`config.mk`:
```
export PLATFORM = asap7
export DESIGN_NAME = des3_sequencer
export DESIGN_NICKNAME = d
export VERILOG_FILES = /design/src/rtl/des3_pkg.sv /design/src/rtl/des_round.sv /design/src/rtl/des3_sequencer.sv
export SDC_FILE = /design/constraint.sdc
export NUM_CORES = 1
export LEC_CHECK = 0
export BUFFER_PORTS_ARGS = -buffer_cell BUFx2_ASAP7_75t_R
export CORE_MARGIN = 1
export CORE_UTILIZATION = 25
export CORNER = TC
export CTS_CLUSTER_SIZE = 40
export DETAILED_ROUTE_END_ITERATION = 8
export MAX_ROUTING_LAYER = M5
export PLACE_DENSITY = 0.53
export SETUP_SLACK_MARGIN = 20.0
export SYNTH_ARGS = -nofsm -noshare
export SYNTH_HDL_FRONTEND = slang
export SYNTH_SLANG_ARGS = --single-unit
```
`constraint.sdc`:
```
# times in ps, capacitances in fF
create_clock -name clk -period 1010 [get_ports clk]
set_clock_uncertainty 15 [all_clocks]
set_input_delay 50.5 -clock clk [delete_from_list [all_inputs] [get_ports clk]]
set_output_delay 50.5 -clock clk [all_outputs]
set_load 5 [all_outputs]
```
`src/rtl/des3_pkg.sv`:
```
// Shared constants for the iterative Triple-DES sequencer: DES permutation
// tables, S-boxes, key rotation schedules, FSM states and the permutation
// helpers. Bit numbering follows DES: bit 1 is the MSB of each vector.
package des3_pkg;

  localparam int PASSES = 3;
  localparam int ROUNDS = 16;
  localparam logic [1:0] LAST_PASS  = 2'(PASSES - 1);
  localparam logic [3:0] LAST_ROUND = 4'(ROUNDS - 1);

  typedef enum logic [1:0] {ST_IDLE, ST_RUN, ST_DONE} state_e;

  localparam int IP_TBL [64] = '{
    58, 50, 42, 34, 26, 18, 10, 2, 60, 52, 44, 36, 28, 20, 12, 4,
    62, 54, 46, 38, 30, 22, 14, 6, 64, 56, 48, 40, 32, 24, 16, 8,
    57, 49, 41, 33, 25, 17,  9, 1, 59, 51, 43, 35, 27, 19, 11, 3,
    61, 53, 45, 37, 29, 21, 13, 5, 63, 55, 47, 39, 31, 23, 15, 7};

  localparam int FP_TBL [64] = '{
    40, 8, 48, 16, 56, 24, 64, 32, 39, 7, 47, 15, 55, 23, 63, 31,
    38, 6, 46, 14, 54, 22, 62, 30, 37, 5, 45, 13, 53, 21, 61, 29,
    36, 4, 44, 12, 52, 20, 60, 28, 35, 3, 43, 11, 51, 19, 59, 27,
    34, 2, 42, 10, 50, 18, 58, 26, 33, 1, 41,  9, 49, 17, 57, 25};

  localparam int E_TBL [48] = '{
    32,  1,  2,  3,  4,  5,  4,  5,  6,  7,  8,  9,
     8,  9, 10, 11, 12, 13, 12, 13, 14, 15, 16, 17,
    16, 17, 18, 19, 20, 21, 20, 21, 22, 23, 24, 25,
    24, 25, 26, 27, 28, 29, 28, 29, 30, 31, 32,  1};

  localparam int P_TBL [32] = '{
    16,  7, 20, 21, 29, 12, 28, 17,  1, 15, 23, 26,  5, 18, 31, 10,
     2,  8, 24, 14, 32, 27,  3,  9, 19, 13, 30,  6, 22, 11,  4, 25};

  localparam int PC1_TBL [56] = '{
    57, 49, 41, 33, 25, 17,  9,  1, 58, 50, 42, 34, 26, 18,
    10,  2, 59, 51, 43, 35, 27, 19, 11,  3, 60, 52, 44, 36,
    63, 55, 47, 39, 31, 23, 15,  7, 62, 54, 46, 38, 30, 22,
    14,  6, 61, 53, 45, 37, 29, 21, 13,  5, 28, 20, 12,  4};

  localparam int PC2_TBL [48] = '{
    14, 17, 11, 24,  1,  5,  3, 28, 15,  6, 21, 10,
    23, 19, 12,  4, 26,  8, 16,  7, 27, 20, 13,  2,
    41, 52, 31, 37, 47, 55, 30, 40, 51, 45, 33, 48,
    44, 49, 39, 56, 34, 53, 46, 42, 50, 36, 29, 32};

  // Each S-box is 64 nibbles in row-major order (row*16 + col); entry 0 is
  // the most significant nibble of the literal.
  localparam logic [255:0] SBOX [8] = '{
    256'hE4D12FB83A6C5907_0F74E2D1A6CB9538_41E8D62BFC973A50_FC8249175B3EA06D,
    256'hF18E6B34972DC05A_3D47F28EC01A69B5_0E7BA4D158C6932F_D8A13F42B67C05E9,
    256'hA09E63F51DC7B428_D709346A285ECBF1_D6498F30B12C5AE7_1AD069874FE3B52C,
    256'h7DE3069A1285BC4F_D8B56F03472C1AE9_A690CB7DF13E5284_3F06A1D8945BC72E,
    256'h2C417AB6853FD0E9_EB2C47D150FA3986_421BAD78F9C5630E_B8C71E2D6F09A453,
    256'hC1AF92680D34E75B_AF427C9561DE0B38_9EF528C3704A1DB6_432C95FABE17608D,
    256'h4B2EF08D3C975A61_D0B7491AE35C2F86_14BDC37EAF680592_6BD814A7950FE23C,
    256'hD2846FB1A93E50C7_1FD8A374C56B0E92_7B419CE206ADF358_21E74A8DFC90356B};

  // Encrypt passes rotate C/D left before PC-2; decrypt passes rotate right
  // so the subkeys come out K16..K1.
  localparam int SHIFT_ENC [16] = '{1, 1, 2, 2, 2, 2, 2, 2, 1, 2, 2, 2, 2, 2, 2, 1};
  localparam int SHIFT_DEC [16] = '{0, 1, 2, 2, 2, 2, 2, 2, 1, 2, 2, 2, 2, 2, 2, 1};

  function automatic logic [63:0] ip_perm(input logic [63:0] v);
    logic [63:0] o;
    for (int i = 0; i < 64; i++) o[63-i] = v[64-IP_TBL[i]];
    return o;
  endfunction

  function automatic logic [63:0] fp_perm(input logic [63:0] v);
    logic [63:0] o;
    for (int i = 0; i < 64; i++) o[63-i] = v[64-FP_TBL[i]];
    return o;
  endfunction

  function automatic logic [47:0] e_expand(input logic [31:0] v);
    logic [47:0] o;
    for (int i = 0; i < 48; i++) o[47-i] = v[32-E_TBL[i]];
    return o;
  endfunction

  function automatic logic [31:0] p_perm(input logic [31:0] v);
    logic [31:0] o;
    for (int i = 0; i < 32; i++) o[31-i] = v[32-P_TBL[i]];
    return o;
  endfunction

  function automatic logic [55:0] pc1_perm(input logic [63:0] v);
    logic [55:0] o;
    for (int i = 0; i < 56; i++) o[55-i] = v[64-PC1_TBL[i]];
    return o;
  endfunction

  function automatic logic [47:0] pc2_perm(input logic [55:0] v);
    logic [47:0] o;
    for (int i = 0; i < 48; i++) o[47-i] = v[56-PC2_TBL[i]];
    return o;
  endfunction

  function automatic logic [27:0] rotl28(input logic [27:0] v, input int s);
    return (v << s) | (v >> (28 - s));
  endfunction

  function automatic logic [27:0] rotr28(input logic [27:0] v, input int s);
    return (v >> s) | (v << (28 - s));
  endfunction

endpackage

```
`src/rtl/des_round.sv`:
```
// One combinational DES Feistel round: L' = R, R' = L xor f(R, subkey).
module des_round
  import des3_pkg::*;
(
  input  logic [31:0] l_i,
  input  logic [31:0] r_i,
  input  logic [47:0] subkey_i,
  output logic [31:0] l_o,
  output logic [31:0] r_o
);

  logic [47:0] mixed;
  logic [31:0] sbox_out;

  // Expand, key-mix and substitute R through the eight S-boxes.
  always_comb begin
    logic [5:0] six;
    int         idx;
    // NOTE: every combinational output gets a value before any branch or
    // loop touches it, so no path can leave it holding its old value (latch).
    sbox_out = '0;
    mixed    = e_expand(r_i) ^ subkey_i;
    for (int j = 0; j < 8; j++) begin
      six = mixed[47-6*j -: 6];
      idx = int'({six[5], six[0], six[4:1]});
      sbox_out[31-4*j -: 4] = SBOX[j][255-4*idx -: 4];
    end
  end

  assign l_o = r_i;
  assign r_o = l_i ^ p_perm(sbox_out);

endmodule

```
`src/rtl/des3_sequencer.sv`:
```
// Iterative Triple-DES (EDE / DED) engine: one Feistel round per cycle,
// 48 rounds per block, single shared round, ready/valid handshake on both sides.
module des3_sequencer
  import des3_pkg::*;
(
  input  logic        clk,
  input  logic        rst,
  input  logic        in_valid,
  output logic        in_ready,
  input  logic        mode,
  input  logic [63:0] in_data,
  input  logic [63:0] key1,
  input  logic [63:0] key2,
  output logic        out_valid,
  input  logic        out_ready,
  output logic [63:0] out_data,
  output logic        busy
);

  state_e      state_q, state_d;
  logic        mode_q, mode_d;
  logic [63:0] key1_q, key1_d, key2_q, key2_d;
  logic [31:0] l_q, l_d, r_q, r_d;
  logic [27:0] c_q, c_d, d_q, d_d;
  logic [1:0]  pass_q, pass_d;
  logic [3:0]  round_q, round_d;
  logic [63:0] out_q, out_d;

  logic        dec_pass;
  logic [27:0] c_rot, d_rot;
  logic [47:0] subkey;
  logic [31:0] l_rnd, r_rnd;

  // Derive this round's subkey; the middle pass runs opposite to the outer two.
  always_comb begin
    dec_pass = mode_q ^ (pass_q == 2'd1);
    if (dec_pass) begin
      c_rot = rotr28(c_q, SHIFT_DEC[round_q]);
      d_rot = rotr28(d_q, SHIFT_DEC[round_q]);
    end else begin
      c_rot = rotl28(c_q, SHIFT_ENC[round_q]);
      d_rot = rotl28(d_q, SHIFT_ENC[round_q]);
    end
    subkey = pc2_perm({c_rot, d_rot});
  end

  des_round u_round (
    .l_i      (l_q),
    .r_i      (r_q),
    .subkey_i (subkey),
    .l_o      (l_rnd),
    .r_o      (r_rnd)
  );

  // Next-state logic: accept, iterate rounds, chain passes, hold result.
  always_comb begin
    state_d = state_q;
    mode_d  = mode_q;
    key1_d  = key1_q;
    key2_d  = key2_q;
    l_d     = l_q;
    r_d     = r_q;
    c_d     = c_q;
    d_d     = d_q;
    pass_d  = pass_q;
    round_d = round_q;
    out_d   = out_q;
    unique case (state_q)
      ST_IDLE: begin
        if (in_valid) begin
          state_d    = ST_RUN;
          mode_d     = mode;
          key1_d     = key1;
          key2_d     = key2;
          {l_d, r_d} = ip_perm(in_data);
          {c_d, d_d} = pc1_perm(key1);
          pass_d     = '0;
          round_d    = '0;
        end
      end
      ST_RUN: begin
        l_d     = l_rnd;
        r_d     = r_rnd;
        c_d     = c_rot;
        d_d     = d_rot;
        round_d = round_q + 4'd1;
        if (round_q == LAST_ROUND) begin
          if (pass_q == LAST_PASS) begin
            out_d   = fp_perm({r_rnd, l_rnd});
            state_d = ST_DONE;
          end else begin
            // FP then IP cancel, so the swapped preoutput feeds the next pass.
            l_d        = r_rnd;
            r_d        = l_rnd;
            {c_d, d_d} = pc1_perm((pass_q == 2'd0) ? key2_q : key1_q);
            pass_d     = pass_q + 2'd1;
          end
        end
      end
      ST_DONE: begin
        if (out_ready) state_d = ST_IDLE;
      end
      default: state_d = ST_IDLE;
    endcase
  end

  // State and datapath registers; reset clears everything including keys.
  always_ff @(posedge clk or posedge rst) begin
    if (rst) begin
      state_q <= ST_IDLE;
      mode_q  <= 1'b0;
      key1_q  <= '0;
      key2_q  <= '0;
      l_q     <= '0;
      r_q     <= '0;
      c_q     <= '0;
      d_q     <= '0;
      pass_q  <= '0;
      round_q <= '0;
      out_q   <= '0;
    end else begin
      // NOTE: non-blocking updates make every register sample the values
      // from before the edge, independent of statement order.
      state_q <= state_d;
      mode_q  <= mode_d;
      key1_q  <= key1_d;
      key2_q  <= key2_d;
      l_q     <= l_d;
      r_q     <= r_d;
      c_q     <= c_d;
      d_q     <= d_d;
      pass_q  <= pass_d;
      round_q <= round_d;
      out_q   <= out_d;
    end
  end

  assign in_ready  = (state_q == ST_IDLE);
  assign out_valid = (state_q == ST_DONE);
  assign busy      = (state_q != ST_IDLE);
  assign out_data  = out_q;

endmodule

```
==> impl_metrics.ini, run 1 <==
[setup_path]
path_max_fanout = 63
start_kind = register
crit_type = reg2reg
critPathArrivalTime_ps = 843
required_ps = 1069
setup.worst_path.end_class = register

[drt]
first_pass_iters = 7
viasPerCell = 8.380
wl_per_cell_um = 3.224
drt_iter0_drc = 1032
wl_um = 13540
drc = 0
ant_nets = 0
vias = 35190

[global_routing]
grt_pass1_vias = 29680
grt_first_pass_wirelength_um = 19180
grt_usage = 0.1178
overflow = 0
grt_max_degree = 143

[final_layout]
area_growth_pct = 18.20
drive_above_1_share = 0.4413
layout.cells.most_common_list = BUFx2, DFFASRHQNx1, TIEHIx1
layoutNonFillerInstCount = 4199
layout.nets = 4019
antenna_cells = 0
final_common_cell = BUFx2

[die]
start_util = 0.2523
die-area_sq_mm = 0.001717
fp.dieH_um = 41.44
core_area_sq_mm = 0.001541
io_pins = 264
core.rowCount = 145
die_w_um = 41.44

[placed_design]
post-dp-hpwl_um = 9338
dp_cells = 3665
dp_slack_ps = 237.6
place.gp.congestion = 0.6630
placement.io_buffers = 247

[cts]
numClockSinks = 305
cts_made_buffers = 21
clk_pin_slew_ps = 18
h-tree-depth = 1
insertion_delay_ps = 101
clk_path_buf_depth = 3
cts_tree = done
root_buffer = BUFx8

[yosys]
synth.cell_area_sq_um = 388.9
ys_async_sr_fraction = 1.000
synth.avg_cell_area_sq_um = 0.1303
ys_warn_count = 1
yosysSeqAreaShare = 0.2973
synth-seq-cells = 305
syn_inst = 2985
yosysUniqueCellTypes = 47
ys.flop_type = DFFASRHQNx1

[timing]
worst_pin_slew_ps = 366.6
hold_slack_ps = 5.012
setup_tns_ps = 0
fmax_mhz = 1276
rsz0062_at_grt = no
finalHoldViolCount = 0
slew-limit-headroom = -0.1455
period_share = 0.7761
drv_slew = 88
setup_ws_ps = 226.1
min_period_ps = 783.9
setup_violations = 0

[hold_path]
holdCritPathClass = in2reg

[job]
drv_cap = 0

[status]
status = finished with violations
violations = slew limit
area by class of cell:
cell class | count | area, sq um
Fill cell | 7098 | 1082
Multi-Input combinational cell | 2214 | 244.2
Sequential cell | 305 | 115.6
Timing Repair Buffer | 783 | 58.83
Tie cell | 305 | 13.34
Tap cell | 363 | 10.59
Inverter | 192 | 8.471
Clock buffer | 25 | 7.086
Clock inverter | 12 | 1.502
cells in the mapped netlist (51+ instances only):
master       count  share of area
AO21x1         252          0.057
OAI21x1        109          0.033
AOI21x1         57          0.017
DFFASRHQNx1    305           0.30
NOR2x1          73          0.016
OA21x2         294          0.077
AND2x2         121          0.027
AND3x1          99          0.022
OR3x1          162          0.036
AND4x1          51          0.013
OA211x2        188          0.056
AO221x1        119          0.045
BUFx2          252          0.047
XNOR2x2        103          0.042
OR2x2           51          0.011
INVx1          191          0.021
NAND2x1        232          0.052
timing repair:
| item | CTS | global route |
|---|---|---|
| setup buffers | 0 | 0 |
| hold buffers | 496 | 0 |
| gates resized for setup | 0 | 0 |
| endpoints found under the hold margin | 265 | 0 |
per-stage QoR:
stage            util  area, sq um
3_3_place_gp   0.2689        414.5
2_1_floorplan       -        402.2
5_1_grt        0.2982        459.6
3_5_place_dp   0.2689        414.5
4_1_cts        0.2980        459.2
6_report       0.2982        459.6
path summary, 6_finish.rpt:
check,from,endpoint,slack (ps),cells past startpoint
min in group asynchronous,rst,d_q[27]$_DFFE_PP0P_,20,6
worst min-delay path,in_data[40],l_q[2]$_DFFE_PP0P_,5,5
max in group asynchronous,rst,c_q[19]$_DFFE_PP0P_,790,8
worst max register to register,pass_q[0]$_DFFE_PP0P_,r_q[3]$_DFFE_PP0P_,226,14
worst max-delay path,pass_q[0]$_DFFE_PP0P_,r_q[3]$_DFFE_PP0P_,226,14
worst min register to register,l_q[22]$_DFFE_PP0P_,l_q[22]$_DFFE_PP0P_,45,1
metal layers:
layer / routed length [um] / global-route usage / up-vias
M3: 6318 / 0.1756 / 2519
M6: 0 / - / 0
M2: 5376 / 0.2264 / 20100
M7: 0 / - / -
M1: - / - / 12310
M4: 1481 / 0.02380 / 256
M5: 362 / 0.01592 / 0
critical path: stages (launching register included):
cell	delay [ps]
DFFASRHQNx1	67
BUFx6f	61
OR3x1	36
BUFx6f	38
NAND2x2	14
BUFx3	66
OAI22x1	80
OR3x1	42
AND2x2	54
XNOR2x2	49
AO221x1	31
AO222x2	40
AO21x1	35
XOR2x2	43
OA211x2	26
state kept, by name (all words and copies together), names as in the netlist:
signal	flops
mode_q	1
round_q	4
pass_q	2
key1_q	56
state_q	2
l_q	32
r_q	32
out_data	64
key2_q	56
d_q	28
c_q	28
cells by family (layout without fill, tap and decap cells):
logic type | count (synthesis) | in the layout | synth area share
compound gates | 1233 | 1233 | 0.3761
xor+xnor | 123 | 123 | 0.05084
fa+ha+maj | 11 | 11 | 0.003712
buf+inv | 465 | 1012 | 0.07458
flops | 305 | 305 | 0.2973
other cells | 1 | 305 | 0.0001125
simple gates | 847 | 847 | 0.1974
Power of run 1 is not shown: default switching activity piles up to over one toggle a cycle in this logic, so the estimate is an artifact.
==> inputs of run 2 (changes only) <==
- ABC_AREA: not set -> 1
- PLACE_DENSITY: 0.53 -> 0.55
- clock period: 1010 -> 650 ps (I/O delays scaled with it)
==> run 2 against run 1 <==
The flow now finishes without violations. Sequential share of layout area is 1.5 points lower. Non-clock buffer count is 320 higher. Core utilization is 2.0 points higher. Via count is 2.9% lower. Critical path type unchanged. Synthesized area is 0.15% lower. Hold slack worse by 1.3 ps. Setup slack worse by 200 ps. Critical path depth is 6 higher. Fmax is 26% higher. Count of clock-buffer cells in the layout stayed put. Flip-flop and latch count stayed put. Largest cell class unchanged. Critical endpoint is now r_q[15]$_DFFE_PP0P_.
==> impl_metrics.ini, run 2 <==
[cts]
numClockSinks = 305
h-tree-depth = 1
root_buffer = BUFx8
insertion_delay_ps = 100
cts_made_buffers = 20
clk_pin_slew_ps = 20
clk_path_buf_depth = 3
cts_tree = done

[yosys]
synth.most_common_cell = INVx1
synth.cell_area_sq_um = 388.3
synth.avg_cell_area_sq_um = 0.1244
synth.area.top_cells = DFFASRHQNx1, OAI21x1, NOR2x1
ys_async_sr_fraction = 1.000
yosysSeqAreaShare = 0.2978
synth-seq-cells = 305
synthTopCellsByCount = INVx1, NOR2x1, NAND2x1, OAI21x1, DFFASRHQNx1
synth_top_cell_by_area = DFFASRHQNx1
synth_top_area_share = 0.2978
syn_inst = 3121
yosysUniqueCellTypes = 41
ys_warn_count = 1
ys.flop_type = DFFASRHQNx1

[setup_path]
critPathArrivalTime_ps = 681
crit_top_cell = NOR2x1
required_ps = 711
path_max_fanout = 48
slowest_delay_ps = 81
start_kind = register
crit_type = reg2reg
cp_slowest_cell = DFFASRHQNx1
cp_cell_sequence = AND2x4 > NOR2x1 > AOI21x1 > BUFx6f > BUFx24 > NOR2x1 > NOR2x1 > NAND2x1 > AND2x2 > NAND2x1 > NAND2x1 > BUFx3 > NOR2x1 > AO21x1 > OAI21x1 > NOR2x1 > OAI21x1 > AOI21x1 > OAI21x1 > BUFx2
setup.worst_path.end_class = register

[final_layout]
area_growth_pct = 26.14
layout.cells.most_common_list = BUFx2, INVx1, NOR2x1
drive_above_1_share = 0.3383
multi_input_area_sq_um = 238.2
seq_area_sq_um = 115.6
layout.nets = 4568
largest_reg_flops = 64
final_common_cell = BUFx2
filler_cell_count = 7079
antenna_cells = 0

[drt]
wl_per_cell_um = 2.594
first_pass_iters = 4
drc = 0
drt_iter0_drc = 803
ant_nets = 0
vias = 34180
viasPerCell = 7.199
wl_um = 12310

[die]
die-area_sq_mm = 0.001715
core_area_sq_mm = 0.001541
core.rowCount = 145
start_util = 0.2519
die_w_um = 41.41
io_pins = 264
fp.dieH_um = 41.41

[placed_design]
post-dp-hpwl_um = 8805
place.gp.congestion = 0.6560
placement.io_buffers = 247

[timing]
worst_pin_slew_ps = 271.6
fmax_mhz = 1612
setup_violations = 0
period_share = 0.9542
min_period_ps = 620.2
hold_slack_ps = 3.712
drv_slew = 0
finalHoldViolCount = 0
rsz0062_at_grt = no
slew-limit-headroom = 0.1512

[global_routing]
grt_max_degree = 137
grt_usage = 0.1089
grt_first_pass_wirelength_um = 17960
grt_pass1_vias = 29730
overflow = 0

[hold_path]
holdCritPathClass = in2async

[status]
status = complete, no violations

[job]
drv_cap = 0
-- run 2: cell type report --
class / count / area share
Timing Repair Buffer: 1103 / 0.1716
Clock buffer: 25 / 0.01364
Sequential cell: 305 / 0.2361
Clock inverter: 10 / 0.002798
Inverter: 434 / 0.04040
Timing Repair inverter: 1 / 0.0001786
Tie cell: 305 / 0.02724
Multi-Input combinational cell: 2201 / 0.4864
Tap cell: 363 / 0.02161
-- run 2: worst paths after layout --
kind | cells past startpoint | end | slack, ps | from
hold reg to reg | 1 | out_data[12]$_DFFE_PP0P_ | 42 | out_data[12]$_DFFE_PP0P_
setup reg to reg | 20 | r_q[15]$_DFFE_PP0P_ | 30 | round_q[1]$_DFFE_PP0P_
setup / recovery | 20 | r_q[15]$_DFFE_PP0P_ | 30 | round_q[1]$_DFFE_PP0P_
hold / removal | 6 | key2_q[22]$_DFFE_PP0P_ | 4 | rst
min in group clk | 5 | r_q[1]$_DFFE_PP0P_ | 4 | in_data[49]
max in group asynchronous | 6 | key1_q[47]$_DFFE_PP0P_ | 508 | rst
-- run 2: repair_timing --
item	CTS	global route
hold buffers	755	0
pin swaps	1	15
cloned	1	0
hold endpoints to repair	339	0
setup endpoints to repair	42	79
setup buffers	2	36
-- run 2: per-stage QoR --
step,TNS [ps],util,area (sq um),instances,worst slack (ps)
4_1_cts,0,0.3150,485.5,4710,20.81
3_3_place_gp,0,0.2737,421.9,3917,3.843
2_1_floorplan,0,-,401.6,3425,81.39
5_1_grt,0,0.3178,489.7,4747,18.47
6_report,0,0.3178,489.7,4747,29.77
3_5_place_dp,-21.00,0.2737,421.9,3917,-4.617
-- run 2: per-layer routing --
layer / wire (um) / part of all wire / vias to the layer above / global-route usage
M1: - / - / 12650 / -
M2: 5168 / 0.42 / 19150 / 0.2221
M3: 5491 / 0.45 / 2232 / 0.1553
M4: 1471 / 0.12 / 150 / 0.02349
M5: 181 / 0.015 / 0 / 0.008422
M6: 0 / 0 / 0 / -
M7: 0 / 0 / - / -
-- run 2: critical path: cells and delay by family (launching register included) --
| family | cells | cell delay [ps] |
|---|---|---|
| simple gates | 10 | 248 |
| compound gates | 6 | 114 |
| flops | 1 | 81 |
| buf+inv | 4 | 116 |
-- run 2: cell families (layout without fill, tap and decap cells) --
family                    count (synthesis)  in the layout  share of synthesized area
AOI/OAI and AO/OA                      1228           1228                     0.3617
xor gates and xnor gates                 72             72                    0.02985
buffers and inverters                   614           1573                    0.08997
DFF                                     305            305                     0.2978
other                                     1            305                  0.0001127
and+or+nand+nor                         901            901                     0.2206
Power of run 2 is left out for the same reason.
==> inputs of run 3 (changes only) <==
--- a/config.mk
+++ b/config.mk
@@ -13,4 +13,5 @@
 export CTS_CLUSTER_SIZE = 40
 export DETAILED_ROUTE_END_ITERATION = 8
+export HOLD_SLACK_MARGIN = 5.0
 export MAX_ROUTING_LAYER = M5
 export PLACE_DENSITY = 0.55
==> constraint.sdc (replaced) <==
# times in ps, capacitances in fF
create_clock -name clk -period 650 [get_ports clk]
set_clock_uncertainty 15 [all_clocks]
set_input_delay 97.5 -clock clk [delete_from_list [all_inputs] [get_ports clk]]
set_output_delay 97.5 -clock clk [all_outputs]
set_load 5 [all_outputs]
==> run 3 against run 2 <==
Setup slack got worse by 8.9 ps. First-iteration DRC count rose by 17%. Global-route usage fell by 0.65 points. Core utilization fell by 3.1 points. Design area fell by 9.9%. Wire length fell by 6.3%. Via count fell by 9.2%. Critical path depth fell by 1. Largest cell class unchanged. Highest routed layer unchanged.
==> impl_metrics.ini, run 3 (synthesized netlist as in run 2, its figures left out) <==
[timing]
hold_slack_ps = 3.832
setup_ws_ps = 20.86
worst_pin_slew_ps = 273.1
rsz0062_at_grt = yes
finalHoldViolCount = 0
min_period_ps = 629.1
fmax_mhz = 1589
drv_slew = 0
setup_violations = 0
slew-limit-headroom = 0.1464
period_share = 0.9679

[setup_path]
crit_type = reg2reg
reg2reg_slack_ps = 21
start_kind = register
critPathArrivalTime_ps = 687
required_ps = 708
setup.worst_path.end_class = register
path_max_fanout = 68

[drt]
first_pass_iters = 4
wl_m2_um = 5137
vias = 31030
dr_wl_m3_um = 4962
drt_iter0_drc = 941
viasPerCell = 7.584
wl_per_cell_um = 2.820
drc = 0
ant_nets = 0
wl_um = 11540
dr_wl_m4_um = 1242

[status]
status = complete, no violations

[final_layout]
filler_cell_count = 7072
layout.nets = 3914
layout.cells.most_common_list = INVx1, BUFx2, NOR2x1
layoutNonFillerInstCount = 4092
seq_area_sq_um = 115.6
multi_input_area_sq_um = 238.1
drive_above_1_share = 0.2212
largest_reg_flops = 64
area_growth_pct = 13.64
antenna_cells = 0
final_common_cell = INVx1
final_area_sq_um = 441.2

[placed_design]
placement.io_buffers = 247
post-dp-hpwl_um = 8762
placed_area_sq_um = 422.1
dp_slack_ps = -2.900
place.gp.congestion = 0.6525
dp_cells = 3918

[cts]
cts_tree = done
clk_pin_slew_ps = 19
cts_made_buffers = 20
insertion_delay_ps = 97
h-tree-depth = 1
numClockSinks = 305
clk_path_buf_depth = 3
root_buffer = BUFx8

[global_routing]
grt_usage = 0.1024
grt_max_degree = 123
grt_pass1_vias = 25950
overflow = 0
grt_first_pass_wirelength_um = 16650

[die]
io_pins = 264
die_w_um = 41.41
core_area_sq_mm = 0.001541
fp.dieH_um = 41.41
core.rowCount = 145
start_util = 0.2519
die-area_sq_mm = 0.001715

[job]
drv_cap = 0

[hold_path]
holdCritPathClass = in2async
==> run 3: cell count changes in the layout (fill, tap and decap cells not counted), sizes merged <==
cell     previous run  this run
BUF              1128       474
CKINVDC             2         1
==> run 3: layer usage <==
layer  up-vias  share of wire  track usage
M7           -              0            -
M4         147           0.11      0.02062
M5           0          0.017     0.009741
M1       11340              -            -
M3        1870           0.43       0.1382
M2       17680           0.45       0.2179
M6           0              0            -
==> run 3: worst max-delay path: stages, from the launching register on <==
cell and delay (ps):
DFFASRHQNx1 57, BUFx3 28, AND2x4 26, NAND2x1 20
AOI21x1 15, BUFx6f 26, BUFx24 31, AND2x4 39
OR3x1 26, AND2x2 29, XOR2x2 48, BUFx3 33
NOR2x2 27, OAI21x1 28, NOR2x1 19, OAI21x1 26
INVx1 22, NOR3x1 20, OAI21x1 18, OAI21x1 14
==> run 3: worst paths after layout <==
| check | start | end | cells after the start |
|---|---|---|---|
| setup / recovery | round_q[1]$_DFFE_PP0P_ | out_data[22]$_DFFE_PP0P_ | 19 |
| hold / removal | rst | key2_q[22]$_DFFE_PP0P_ | 2 |
| setup reg to reg | round_q[1]$_DFFE_PP0P_ | out_data[22]$_DFFE_PP0P_ | 19 |
| hold reg to reg | out_data[18]$_DFFE_PP0P_ | out_data[18]$_DFFE_PP0P_ | 1 |
| max in group asynchronous | rst | l_q[26]$_DFFE_PP0P_ | 3 |
| min in group clk | key1[41] | key1_q[41]$_DFFE_PP0P_ | 2 |
==> run 3: repair_timing <==
| action | 4_1_cts | 5_1_grt |
|---|---|---|
| pin swaps | 1 | 10 |
| hold buffers | 117 | 0 |
| gates cloned | 1 | 0 |
| endpoints found under the hold margin | 118 | 0 |
| setup buffers | 1 | 21 |
| endpoints found under the setup margin | 32 | 90 |
| resized for setup | 1 | 9 |
==> run 3: stage by stage <==
stage,util,TNS [ps]
global route,0.2863,0
finish,0.2863,0
global placement,0.2739,-0.006162
CTS,0.2848,0
floorplan,-,0
detailed placement,0.2739,-8.659
==> run 3: final cells by class <==
type	count	area share
timing repair buffer	449	0.08116
clock buffer	25	0.01563
timing repair inverter	1	0.0001322
multi-input combinational	2201	0.5396
clock inverter	9	0.002511
tie	305	0.03023
tap	363	0.02399
sequential	305	0.2620
inverter	434	0.04474
Power of run 3 is left out for the same reason.
